[src/rtl/multiplicador_booth.sv]
// Sequential radix-2 Booth multiplier: full 2*WIDTH-bit product, signed or unsigned per operation.
// Operands are extended to WIDTH+1 bits so that one datapath serves both modes.
//
// state | meaning
// IDLE  | waiting for start; product registers hold the last result
// RUN   | one Booth step per cycle, WIDTH+1 steps in total
module multiplicador_booth #(
  parameter int WIDTH = 32
) (
  input  logic             clk,
  input  logic             reset_n,
  input  logic             start,
  input  logic             is_signed,
  input  logic [WIDTH-1:0] fator_1,
  input  logic [WIDTH-1:0] fator_2,
  output logic [WIDTH-1:0] msb_prod,
  output logic [WIDTH-1:0] lsb_prod,
  output logic             calculando,
  output logic             pronto
);

  localparam int CW = $clog2(WIDTH + 1);
  localparam logic [WIDTH:0] ONE = {{WIDTH{1'b0}}, 1'b1};

  typedef enum logic {IDLE = 1'b0, RUN = 1'b1} state_t;

  state_t           state_q, state_d;
  logic [WIDTH:0]   a_q, a_d;
  logic [WIDTH:0]   q_q, q_d;
  logic [WIDTH:0]   m_q, m_d;
  logic             q1_q, q1_d;
  logic [CW-1:0]    cnt_q, cnt_d;
  logic [WIDTH-1:0] msb_q, msb_d;
  logic [WIDTH-1:0] lsb_q, lsb_d;
  logic             pronto_q, pronto_d;

  logic [WIDTH:0]   sum;
  logic [WIDTH:0]   a_sh;
  logic [WIDTH:0]   q_sh;

  always_comb begin
    unique case ({q_q[0], q1_q})
      2'b01:   sum = a_q + m_q;
      2'b10:   sum = a_q + ~m_q + ONE;
      default: sum = a_q;
    endcase
    a_sh = {sum[WIDTH], sum[WIDTH:1]};
    q_sh = {sum[0], q_q[WIDTH:1]};
  end

  always_comb begin
    state_d  = state_q;
    a_d      = a_q;
    q_d      = q_q;
    m_d      = m_q;
    q1_d     = q1_q;
    cnt_d    = cnt_q;
    msb_d    = msb_q;
    lsb_d    = lsb_q;
    pronto_d = 1'b0;
    unique case (state_q)
      IDLE: begin
        if (start) begin
          m_d     = {is_signed & fator_1[WIDTH-1], fator_1};
          q_d     = {is_signed & fator_2[WIDTH-1], fator_2};
          a_d     = '0;
          q1_d    = 1'b0;
          cnt_d   = '0;
          state_d = RUN;
        end
      end
      RUN: begin
        a_d   = a_sh;
        q_d   = q_sh;
        q1_d  = q_q[0];
        cnt_d = cnt_q + CW'(1);
        // Last step: the low 2*WIDTH bits of the shifted {A,Q} are the exact product.
        if (cnt_q == CW'(WIDTH)) begin
          msb_d    = {a_sh[WIDTH-2:0], q_sh[WIDTH]};
          lsb_d    = q_sh[WIDTH-1:0];
          pronto_d = 1'b1;
          state_d  = IDLE;
        end
      end
      default: state_d = IDLE;
    endcase
  end

  always_ff @(posedge clk or negedge reset_n) begin
    if (!reset_n) begin
      state_q  <= IDLE;
      a_q      <= '0;
      q_q      <= '0;
      m_q      <= '0;
      q1_q     <= 1'b0;
      cnt_q    <= '0;
      msb_q    <= '0;
      lsb_q    <= '0;
      pronto_q <= 1'b0;
    end else begin
      state_q  <= state_d;
      a_q      <= a_d;
      q_q      <= q_d;
      m_q      <= m_d;
      q1_q     <= q1_d;
      cnt_q    <= cnt_d;
      msb_q    <= msb_d;
      lsb_q    <= lsb_d;
      pronto_q <= pronto_d;
    end
  end

  assign msb_prod   = msb_q;
  assign lsb_prod   = lsb_q;
  assign pronto     = pronto_q;
  assign calculando = (state_q == RUN);

endmodule

[config.mk]
export PLATFORM = asap7
export DESIGN_NAME = multiplicador_booth
export DESIGN_NICKNAME = d
export VERILOG_FILES = /design/src/rtl/multiplicador_booth.sv
export SDC_FILE = /design/constraint.sdc
export NUM_CORES = 1
export LEC_CHECK = 0
export BUFFER_PORTS_ARGS = -buffer_cell BUFx2_ASAP7_75t_R
export CAP_MARGIN = 20
export CORE_MARGIN = 1.5
export CORE_UTILIZATION = 60
export CORNER = WC
export CTS_BUF_LIST = BUFx4_ASAP7_75t_R BUFx8_ASAP7_75t_R BUFx16f_ASAP7_75t_R
export DETAILED_ROUTE_END_ITERATION = 16
export PLACE_DENSITY = 0.92
export SLEW_MARGIN = 10
export SYNTH_ARGS = -nofsm -noshare
export SYNTH_HDL_FRONTEND = slang
export SYNTH_SLANG_ARGS = --single-unit
[constraint.sdc]
# times in ps, capacitances in fF
create_clock -name clk -period 1680 [get_ports clk]
set_input_delay 84 -clock clk [delete_from_list [all_inputs] [get_ports clk]]
set_output_delay 84 -clock clk [all_outputs]
set_load 3 [all_outputs]
# Word level (Yosys, flattened, before mapping)

Cells that the tools add are included.
W data, S select, Z words.

Flip-flop bits (word level): 172
Latch bits: 0
RAM bits: 0
ROM bits: 0
Output and inout port bits: 66
Word-level logic and storage cells: 37
Memories: 0

Add/sub/neg operators: 4
$mul: 0
Divide/modulo/power cells: 0
$lt $le $gt $ge: 0
Equality and inequality tests: 4
Shift-type cells: 0
Multiplexer cells: 14
Bitwise gates (word level): 4
Reductions and logical operators: 2

Operators by type and width:

| operator                | count |
|---|---|
| $pmux W33 S2            | 3 |
| $add A33 B33 Y33        | 2 |
| $mux W33                | 2 |
| $add A33 B1 Y33 const B | 1 |
| $not A33 Y33            | 1 |
| $pmux W6 S2             | 1 |
| $add A6 B1 Y6 const B   | 1 |
| $eq A6 B6 Y1 const B    | 1 |
| $mux W6                 | 1 |
| $mux W1                 | 5 |
| $pmux W1 S2             | 2 |
| $reduce_and A2 Y1       | 2 |
| $and A1 B1 Y1           | 2 |
| $eq A2 B1 Y1 const B    | 1 |
| $eq A2 B2 Y1 const B    | 1 |
| $ne A2 B2 Y1 const B    | 1 |
| $not A1 Y1              | 1 |

# Logic depth before layout (Yosys ltp)

Gate-level depths: netlist of run 1.

Word-level depth: 5
Gate-level depth with buffers: 13
Gate-level depth less buffers: 13

# Worst setup path before layout of run 1

No wires, ideal clock.

Path kind: flip-flop to flip-flop
Start: register a_q[1]
End: register msb_q[28] (netlist: msb_prod[28])
Library setup time: 11.9 ps
Arrival: 665.1 ps
Path slack: 1003.0 ps
Stages on the path, launching flop included: 13
Period minus slack after synthesis: 677.0 ps
Path through: DFFASRHQNx1 INVx1 FAx1 MAJx2 MAJx2 OA21x2 OA21x2 OAI21x1 AO221x1 AO21x1 XNOR2x2 AO222x2 OA21x2

Word-level cells in the longest chain between the ends: 3
Elaborated cells on any way between the ends: 4
Classes of those cells: 3 x add/sub; 1 x mux

Ends and longest elaborated chain:

| what                     | line | source |
|---|---|---|
| start: declaration       | 28   | `logic [WIDTH:0] a_q, a_d;` |
| start signal: assignment | 92   | `a_q <= '0;` |
| start signal: assignment | 102  | `a_q <= a_d;` |
| $add A33 B33 Y33         | 44   | `2'b10: sum = a_q + ~m_q + ONE;` |
| $add A33 B1 Y33          | 44   |  |
| $pmux W33 S2 (*)         | 42   | `unique case ({q_q[0], q1_q})` |
| end signal: assignment   | 107  | `msb_q <= msb_d;` |
| end: declaration         | 33   | `logic [WIDTH-1:0] msb_q, msb_d;` |

Every way passes the cells marked *; elsewhere a longest branch is shown, timed or not.
A chain may end at the register's enable or synchronous reset.

# Worst setup path in the final report of run 1

Ends and elaborated chain as after synthesis.

==> results.py, run 1 <==
metrics = {
    "run_status": {
        "outcome": "finished clean",
    },
    "global_route": {
        "grt_max_degree": 92,
        "grt.overflow.total": 0,
        "grt_pass1_wl_um": 6830,
        "track_usage": 0.122,
        "grt_pass1_vias": 13317,
    },
    "power_and_ir_drop": {
        "p_switching_w": 0.000412,
        "vdd_drop_max_mv": 1.85,
        "powerDensity_nw_per_um2": 4530,
        "p_sw_frac": 0.416,
        "p_comb_frac": 0.655,
        "finalPower_w": 0.000989,
        "power.leakage_nw": 2160,
        "internal_power_w": 0.000575,
        "p_clk_frac": 0.108,
        "pwr-share-seq": 0.236,
    },
    "setup_path": {
        "critPathArrivalTime_ps": 903,
        "path_class": "flip-flop to flip-flop",
        "worstSetupStartpointType": "flip-flop",
        "required_ps": 1830,
        "end_kind": "flip-flop",
        "reg2reg_slack_ps": 927,
        "critical_path.startpoint": "a_q[1]",
        "cp_max_fo": 6,
        "rr_startpoint": "a_q[1]",
    },
    "cts": {
        "clock-sinks": 171,
        "clkLatencyLatePin_ps": 168,
        "post-cts-setup-buffers": 0,
        "cts_root_buf": "BUFx4",
        "htree_levels": 4,
        "cts.path.max_buffers": 2,
        "cts_hold_buf": 109,
        "cts_tree": "built",
        "path_clk_slew_ps": 27,
        "cts_buffers": 17,
    },
    "floorplanning": {
        "start_util": 0.616,
        "rows": 64,
        "dieArea_um2": 427,
        "die-height_um": 20.7,
        "ioPinCount": 134,
        "chipWidth_um": 20.7,
        "core_area_um2": 304,
    },
    "synth": {
        "synthAdderAreaFrac": 0.0337,
        "synth_comb_area_leader": "compound AO/OA/AOI/OAI gates",
        "synth_top_area_frac": 0.346,
        "synthesis.instances": 1402,
        "synthFlopType": "DFFASRHQNx1",
        "ys_seq_area_frac": 0.346,
        "synth_area_leader_cell": "DFFASRHQNx1",
        "yosys_warnings": 1,
        "yosys.area_share.simple": 0.196,
        "ys_types": 49,
        "synth.avg_cell_area_um2": 0.134,
        "ys_async_sr_fraction": 1.00,
        "synth_compound_area_frac": 0.255,
        "synth_xor_xnor_area_share": 0.0908,
        "synthTopCellsByArea": "DFFASRHQNx1, XNOR2x2, OA21x2",
        "synth.ff_latch_count": 171,
        "netlist_area_um2": 187,
    },
    "hold_path": {
        "hold_path_startpoint": "fator_2[22]",
        "hp-class": "input port to flip-flop",
    },
    "routing": {
        "via_per_inst": 7.77,
        "post-route-drc-count": 0,
        "wl_per_cell_um": 2.31,
        "firstDrtPassIters": 7,
        "drt_iter0_markers": 485,
        "antenna_left": 0,
        "wl_um": 4410,
        "vias": 14818,
    },
    "sta": {
        "rsz0062_at_grt": "false",
        "min_period_over_period": 0.448,
        "tightest_slew_ps": 269,
        "fmax_mhz": 1330,
        "hold_ws_ps": 2.71,
        "setup_violations": 0,
        "relSlewSlack": 0.160,
        "finalSetupTns_ps": 0,
        "fin_skew_ps": 14.9,
        "finalHoldViolCount": 0,
        "drv_slew": 0,
        "period_needed_ps": 753,
    },
    "placed_design": {
        "portBuffers": 133,
        "gp_congestion": 0.624,
        "dp.final_hpwl_um": 3050,
    },
    "finish": {
        "nets": 1836,
        "drive_above_1_share": 0.433,
        "diodes": 0,
        "layout.cells.most_common": "BUFx2",
        "fin_util": 0.717,
        "fillers": 1344,
        "area_growth_pct": 16.5,
        "final_cell_mix": "BUFx2, DFFASRHQNx1, TIEHIx1",
    },
    "job": {
        "cap_violations": 0,
    },
}
layer usage:
metal,track usage,wire [µm]
M2,0.272,1350
M3,0.258,2310
M4,0.0377,656
M5,0.0249,100
M6,0,0
M7,0.000131,0
cell usage after synthesis, types with 4 or more instances:
master and n:
DFFASRHQNx1 171, INVx1 148, OA21x2 110, AO21x1 108, NAND2x1 102, OR2x2 79, XNOR2x2 76, AND3x1 72
BUFx2 67, OA211x2 59, AND2x2 53, MAJx2 45, AOI21x1 44, NOR2x1 37, AO22x1 28, OR3x1 27
OAI21x1 23, AO221x1 17, XOR2x2 17, XNOR2x1 12, AND4x1 11, BUFx6f 10, OR4x1 10, BUFx3 9
AO32x1 8, BUFx4f 5, NAND3x1 5, OA22x2 5, OR2x4 5, OAI22x1 4
per-stage QoR:
stage | cell area [µm²] | cells | setup slack [ps]
floorplan | 195 | 1572 | 1003
global placement | 201 | 1747 | 961
detailed placement | 201 | 1747 | 951
CTS | 217 | 1888 | 938
global route | 218 | 1907 | 918
finish | 218 | 1907 | 927
cell families after synthesis:
| kind of cell | Yosys count |
|---|---|
| AO/OA/AOI/OAI | 428 |
| AND/OR/NAND/NOR | 408 |
| buffers and inverters | 242 |
| flip-flops | 171 |
| XOR/XNOR | 105 |
| adder cells (fa/ha/maj) | 47 |
| other | 1 |
registers in the layout (all words and copies together), names as in the netlist:
register and cells:
a_q 32, calculando 1, cnt_q 6, lsb_prod 32
m_q 33, msb_prod 32, pronto 1, q1_q 1
q_q 33
path summary, 6_finish.rpt:
check	end	cells past startpoint
setup / recovery	msb_prod[28]	12
hold / removal	q_q[22]	5
setup reg to reg	msb_prod[28]	12
hold reg to reg	q_q[8]	1
max in group asynchronous	a_q[24]	5
min in group asynchronous	msb_prod[5]	4
power groups by stage:
stage               registers (W)  clock network (W)  logic, W
detailed placement       0.000233                  0  0.000632
CTS                      0.000232           0.000108  0.000640
global placement         0.000232                  0  0.000623
finish                   0.000234           0.000107  0.000648
global route             0.000237           0.000112  0.000670
floorplan                0.000200                  0  0.000591
cell type report:
class                   count  area [µm²]  area share
inverters                 148        6.58      0.0301
tie cells                 171        7.48      0.0343
flip-flops and latches    171        64.8       0.297
repair buffers            269        19.9      0.0913
multi-input cells         988         108       0.494
clock inverters            13        2.32      0.0106
clock buffers              19        5.51      0.0253
well taps                 128        3.73      0.0171
worst max-delay path: stages (launching register included):
cell and delay [ps]:
DFFASRHQNx1 124, INVx1 51, FAx1 49, MAJx2 56
MAJx2 46, OA21x2 51, OA21x2 50, OAI21x1 37
AO221x1 59, AO21x1 49, XNOR2x2 61, AO222x2 63
OA21x2 39
No activity file was read; power rests on OpenSTA's default activity.
==> run 2, diff against run 1 <==
--- a/config.mk
+++ b/config.mk
@@ -8,11 +8,11 @@
 export BUFFER_PORTS_ARGS = -buffer_cell BUFx2_ASAP7_75t_R
 export CAP_MARGIN = 20
 export CORE_MARGIN = 1.5
-export CORE_UTILIZATION = 60
+export CORE_UTILIZATION = 55
 export CORNER = WC
 export CTS_BUF_LIST = BUFx4_ASAP7_75t_R BUFx8_ASAP7_75t_R BUFx16f_ASAP7_75t_R
 export DETAILED_ROUTE_END_ITERATION = 16
-export PLACE_DENSITY = 0.92
+export PLACE_DENSITY = 0.89
 export SLEW_MARGIN = 10
 export SYNTH_ARGS = -nofsm -noshare
 export SYNTH_HDL_FRONTEND = slang
==> constraint.sdc (replaced) <==
# times in ps, capacitances in fF
create_clock -name clk -period 680 [get_ports clk]
set_input_delay 34 -clock clk [delete_from_list [all_inputs] [get_ports clk]]
set_output_delay 34 -clock clk [all_outputs]
set_load 3 [all_outputs]
==> results.py, run 2 (synthesis results as in run 1) <==
metrics = {
    "run_status": {
        "outcome": "finished clean",
    },
    "finish": {
        "area_growth_pct": 24.3,
        "drive_above_1_share": 0.490,
        "fillers": 1462,
        "final_cell_mix": "BUFx2, DFFASRHQNx1, TIEHIx1",
        "fin_cells": 2103,
        "multi_input_area_um2": 108,
        "register_area_um2": 64.8,
        "reg_top3": "m_q x33, q_q x33",
        "layout.cells.most_common": "BUFx2",
        "nets": 2026,
        "diodes": 0,
        "fin_util": 0.699,
    },
    "global_route": {
        "use_m4": 0.0454,
        "grt_pass1_vias": 14682,
        "grt_max_degree": 81,
        "globalRoutem2Util": 0.273,
        "grt.overflow.total": 0,
        "grtUsagem3": 0.290,
        "busiest_layer": "M3",
        "track_usage": 0.131,
        "grt_pass1_wl_um": 7740,
    },
    "setup_path": {
        "path_class": "flip-flop to flip-flop",
        "cp_slowest_cell": "DFFASRHQNx1",
        "end_kind": "flip-flop",
        "path_cells": "INVx1 > BUFx2 > BUFx2 > OA211x2 > AO211x2 > OA211x2 > OR4x1 > NAND3x1 > XNOR2x2 > AO22x1 > XNOR2x2 > OA21x2",
        "rr_worst_depth": 12,
        "cp_slowest_stage_delay_ps": 99,
        "critPathArrivalTime_ps": 804,
        "required_ps": 809,
        "cp_max_fo": 5,
        "rr_startpoint": "m_q[0]",
        "worstSetupStartpointType": "flip-flop",
        "r2r-end": "msb_prod[21]",
        "reg2reg_slack_ps": 5,
    },
    "cts": {
        "cts.path.max_buffers": 2,
        "htree_levels": 4,
        "path_clk_slew_ps": 24,
        "cts_root_buf": "BUFx4",
        "clock-sinks": 171,
        "cts_tree": "built",
        "clkLatencyLatePin_ps": 169,
        "cts_buffers": 17,
    },
    "hold_path": {
        "hp-class": "input port to flip-flop",
        "hold_depth": 6,
        "worstHoldEndpoint": "m_q[12]",
        "hold_path_startpoint": "fator_1[12]",
    },
    "power_and_ir_drop": {
        "p_switching_w": 0.00107,
        "p_clk_frac": 0.104,
        "powerDensity_nw_per_um2": 11000,
        "p_sw_frac": 0.417,
        "internal_power_w": 0.00149,
        "power.leakage_nw": 2380,
        "vdd_drop_max_mv": 4.45,
        "pwr-share-seq": 0.205,
        "finalPower_w": 0.00256,
        "p_comb_frac": 0.691,
    },
    "job": {
        "cap_violations": 0,
    },
    "sta": {
        "fmax_mhz": 1480,
        "fin_skew_ps": 13.5,
        "finalSetupTns_ps": 0,
        "finalHoldViolCount": 0,
        "setup_violations": 0,
        "tightest_slew_ps": 254,
        "rsz0062_at_grt": "true",
        "drv_slew": 0,
        "min_period_over_period": 0.993,
        "period_needed_ps": 675,
        "relSlewSlack": 0.206,
    },
    "routing": {
        "antenna_left": 0,
        "vias": 16124,
        "drt_iter0_markers": 471,
        "via_per_inst": 7.67,
        "post-route-drc-count": 0,
        "firstDrtPassIters": 4,
        "wl_um": 5130,
        "wl_per_cell_um": 2.44,
    },
    "floorplanning": {
        "dieArea_um2": 460,
        "core_area_um2": 333,
        "start_util": 0.562,
        "die-height_um": 21.5,
        "chipWidth_um": 21.5,
        "ioPinCount": 134,
        "rows": 67,
    },
    "placed_design": {
        "gp_congestion": 0.640,
        "placed_cells": 1819,
        "portBuffers": 133,
        "dp.final_hpwl_um": 3270,
    },
}
[run 2: what timing repair did]
item | 4_1_cts | 5_1_grt
endpoints found under the hold margin | 130 | 9
setup buffers | 0 | 13
hold buffers | 234 | 5
pin swaps | 0 | 25
endpoints found under the setup margin | 6 | 15
[run 2: metrics by stage]
stage               cell area (µm²)  worst slack, ps  hold slack, ps
floorplan                       195             2.97            5.75
global placement                206             11.7            61.0
detailed placement              206             1.63            57.6
CTS                             231             1.51           0.137
global route                    233            -10.9           0.843
finish                          233             4.97            1.73
[run 2: cell type report]
type / count / share of cell area
Multi-Input combinational cell: 988 / 0.464
Sequential cell: 171 / 0.279
Timing Repair Buffer: 459 / 0.146
Tie cell: 171 / 0.0321
Inverter: 148 / 0.0283
Clock buffer: 19 / 0.0234
Tap cell: 134 / 0.0168
Clock inverter: 13 / 0.0117
[run 2: worst max path at each step]
stage,from,endpoint,slack [ps],depth (start not counted)
final,m_q[0],msb_prod[21],5,12
after global routing,m_q[0],a_q[19],-11,13
after CTS,m_q[0],msb_prod[26],2,13
after detailed placement,m_q[1],msb_prod[28],2,12
after global placement,m_q[1],msb_prod[28],12,12
after floorplan,a_q[1],msb_prod[28],3,12
[run 2: power by group through the flow]
stage | Combinational (W) | Sequential (W) | Clock, W
2_1_floorplan | 0.00146 | 0.000494 | 0
3_5_place_dp | 0.00167 | 0.000522 | 0
5_1_grt | 0.00183 | 0.000531 | 0.000275
4_1_cts | 0.00172 | 0.000519 | 0.000266
6_report | 0.00177 | 0.000526 | 0.000266
3_3_place_gp | 0.00165 | 0.000520 | 0
[run 2: worst max-delay path, delay by kind of cell, from the launching register on]
family / cells / cell delay, ps
flops: 1 / 99
compound gates: 5 / 235
simple gates: 2 / 105
xor+xnor: 2 / 110
buf+inv: 3 / 88
[run 2: layer usage]
metal,part of all wire,vias to the layer above,wire length (µm)
M7,0.00059,-,3
M6,0,2,0
M5,0.026,2,132
M4,0.15,143,782
M3,0.52,1552,2690
M2,0.30,8724,1520
M1,-,5701,-
==> run 3, diff against run 2 <==
--- a/config.mk
+++ b/config.mk
@@ -5,14 +5,15 @@
 export SDC_FILE = /design/constraint.sdc
 export NUM_CORES = 1
 export LEC_CHECK = 0
+export ABC_AREA = 1
 export BUFFER_PORTS_ARGS = -buffer_cell BUFx2_ASAP7_75t_R
 export CAP_MARGIN = 20
 export CORE_MARGIN = 1.5
-export CORE_UTILIZATION = 55
+export CORE_UTILIZATION = 56
 export CORNER = WC
 export CTS_BUF_LIST = BUFx4_ASAP7_75t_R BUFx8_ASAP7_75t_R BUFx16f_ASAP7_75t_R
 export DETAILED_ROUTE_END_ITERATION = 16
-export PLACE_DENSITY = 0.89
+export PLACE_DENSITY = 0.9
 export SLEW_MARGIN = 10
 export SYNTH_ARGS = -nofsm -noshare
 export SYNTH_HDL_FRONTEND = slang
==> results.py, run 3 <==
metrics = {
    "setup_path": {
        "worstSetupStartpointType": "flip-flop",
        "rr_startpoint": "m_q[0]",
        "end_kind": "flip-flop",
        "path_cells": "INVx1 > NAND2x1 > INVx1 > FAx1 > NAND2x1 > AOI21x1 > AOI21x1 > OAI21x1 > NAND2x2 > AO21x1 > AOI21x1 > OAI21x1 > NAND2x1",
        "critical_path.startpoint": "m_q[0]",
        "cp_max_fo": 4,
        "reg2reg_slack_ps": 62,
        "critPathArrivalTime_ps": 743,
        "cp_slowest_stage_delay_ps": 113,
        "cp_slowest_cell": "DFFASRHQNx1",
        "required_ps": 805,
        "rr_worst_depth": 13,
        "path_class": "flip-flop to flip-flop",
        "crit_end": "a_q[25]",
        "r2r-end": "a_q[25]",
    },
    "cts": {
        "cts_root_buf": "BUFx4",
        "cts_tree": "built",
        "clock-sinks": 171,
        "clkLatencyLatePin_ps": 167,
        "post-cts-setup-buffers": 0,
        "path_clk_slew_ps": 25,
        "htree_levels": 4,
        "cts_buffers": 17,
        "cts.path.max_buffers": 2,
    },
    "finish": {
        "fillers": 1615,
        "fin_util": 0.687,
        "nets": 2298,
        "diodes": 0,
        "layout.cells.most_common": "BUFx2",
        "finalInstanceArea_um2": 255,
        "area_growth_pct": 20.9,
        "reg_top3": "m_q x33, q_q x33",
        "drive_above_1_share": 0.295,
        "final_cell_mix": "BUFx2, INVx1, NOR2x1",
    },
    "sta": {
        "drv_slew": 0,
        "finalSetupTns_ps": 0,
        "fin_skew_ps": 14.8,
        "rsz0062_at_grt": "false",
        "period_needed_ps": 618,
        "fmax_mhz": 1620,
        "min_period_over_period": 0.909,
        "tightest_slew_ps": 228,
        "relSlewSlack": 0.287,
        "finalHoldViolCount": 1,
        "hold_ws_ps": -1.05,
        "setup_violations": 0,
    },
    "hold_path": {
        "hp-class": "input port to async pin",
    },
    "routing": {
        "wl_um": 5620,
        "post-route-drc-count": 0,
        "firstDrtPassIters": 4,
        "vias": 17474,
        "via_per_inst": 7.33,
        "wl_per_cell_um": 2.36,
        "drt_iter0_markers": 341,
        "antenna_left": 0,
    },
    "global_route": {
        "track_usage": 0.134,
        "grt_pass1_wl_um": 8650,
        "grt.overflow.total": 0,
        "grt_max_degree": 69,
        "grt_pass1_vias": 16164,
    },
    "power_and_ir_drop": {
        "pwr-share-seq": 0.178,
        "vdd_drop_max_mv": 3.97,
        "p_clk_frac": 0.104,
        "p_comb_frac": 0.718,
        "p_sw_frac": 0.535,
        "p_switching_w": 0.00141,
        "finalPower_w": 0.00264,
        "powerDensity_nw_per_um2": 10300,
        "internal_power_w": 0.00122,
        "power.leakage_nw": 2590,
    },
    "placed_design": {
        "gp_congestion": 0.640,
        "dp.final_hpwl_um": 4020,
        "place_area_um2": 228,
        "portBuffers": 133,
    },
    "synth": {
        "synthesis.instances": 1705,
        "synthTopCellsByArea": "DFFASRHQNx1, OAI21x1, NOR2x1",
        "synth.avg_cell_area_um2": 0.124,
        "synth_area_leader_cell": "DFFASRHQNx1",
        "synth.ff_latch_count": 171,
        "synth.most_common_cell": "INVx1",
        "ys_seq_area_frac": 0.307,
        "synth_common_cells": "INVx1, NOR2x1, OAI21x1, NAND2x1, DFFASRHQNx1",
        "ys_async_sr_fraction": 1.00,
        "ys_types": 35,
        "yosys_warnings": 1,
        "synth_top_area_frac": 0.307,
        "netlist_area_um2": 211,
        "synthFlopType": "DFFASRHQNx1",
    },
    "floorplanning": {
        "rows": 71,
        "chipWidth_um": 22.4,
        "start_util": 0.568,
        "core_area_um2": 372,
        "dieArea_um2": 503,
        "die-height_um": 22.4,
        "ioPinCount": 134,
    },
    "job": {
        "cap_violations": 0,
    },
    "run_status": {
        "violations": "hold timing",
        "outcome": "finished with violations",
    },
}
## run 3: cell types whose count changed after synthesis, sizes merged, moves of 21 or more
cell	before	now
AND3	72	29
AOI21	44	142
BUF	94	73
INV	148	267
MAJ	45	16
NAND2	102	230
NOR2	37	232
OA21	110	17
OA211	59	0
OAI21	23	207
OR2	84	1
XNOR2	88	19
XOR2	17	47
## run 3: area by class of cell
class                           instances  area [µm²]  area share
Multi-Input combinational cell       1193         128       0.501
Clock buffer                           17        5.23      0.0205
Clock inverter                         15        3.48      0.0137
Sequential cell                       171        64.8       0.254
Tap cell                              142        4.14      0.0162
Inverter                              267        12.0      0.0469
Timing Repair Buffer                  407        30.2       0.118
Tie cell                              171        7.48      0.0293
## run 3: what timing repair did
action | 4_1_cts | 5_1_grt
hold buffers | 248 | 2
hold endpoints to repair | 151 | 2
setup endpoints to repair | 0 | 0
## run 3: through the flow
stage                     std cells  setup WS, ps  hold slack (ps)
after floorplan                1875           110             5.75
after global placement         2101          86.6             57.9
after detailed placement       2101          80.1             57.0
after CTS                      2381          66.3           0.0556
after global routing           2383          41.6            0.205
final                          2383          61.6            -1.05
## run 3: cell families (layout without fill, tap and decap cells)
group                      after synthesis  after routing  share of synthesized area
xor gates and xnor gates                66             66                     0.0501
adders and majority gates               18             18                     0.0119
and+or+nand+nor                        566            566                      0.257
other                                    1            171                   0.000207
buffers and inverters                  340            706                     0.0872
DFF                                    171            171                      0.307
AOI/OAI and AO/OA                      543            543                      0.287
## run 3: how the worst min path moves through the flow
stage	from	to	slack (ps)	cells past startpoint
CTS	fator_1[16]	m_q[16]	0.06	6
global placement	reset_n	lsb_prod[14]	58	1
finish	reset_n	lsb_prod[19]	-1	6
detailed placement	reset_n	lsb_prod[14]	57	1
global route	fator_2[30]	q_q[30]	0.2	6
floorplan	reset_n	a_q[0]	6	0
## run 3: power groups by stage
stage               clock (W)  sequential, W  combinational [W]
floorplan                   0       0.000431            0.00161
global placement            0       0.000468            0.00176
detailed placement          0       0.000470            0.00179
CTS                  0.000273       0.000467            0.00186
global route         0.000283       0.000477            0.00196
finish               0.000273       0.000471            0.00189
## run 3: metal layers
metal,up-vias,global-route usage,routed length [µm]
M7,-,0,0
M6,0,0,0
M5,2,0.0277,151
M4,147,0.0344,891
M3,1594,0.289,2900
M2,9400,0.296,1670
M1,6331,-,-
## run 3: worst max-delay path, delay by kind of cell (launching register included)
family	cells	cell delay, ps
AO/OA/AOI/OAI	6	231
adder cells (fa/ha/maj)	1	52
buffers and inverters	2	63
flip-flops	1	113
AND/OR/NAND/NOR	4	114
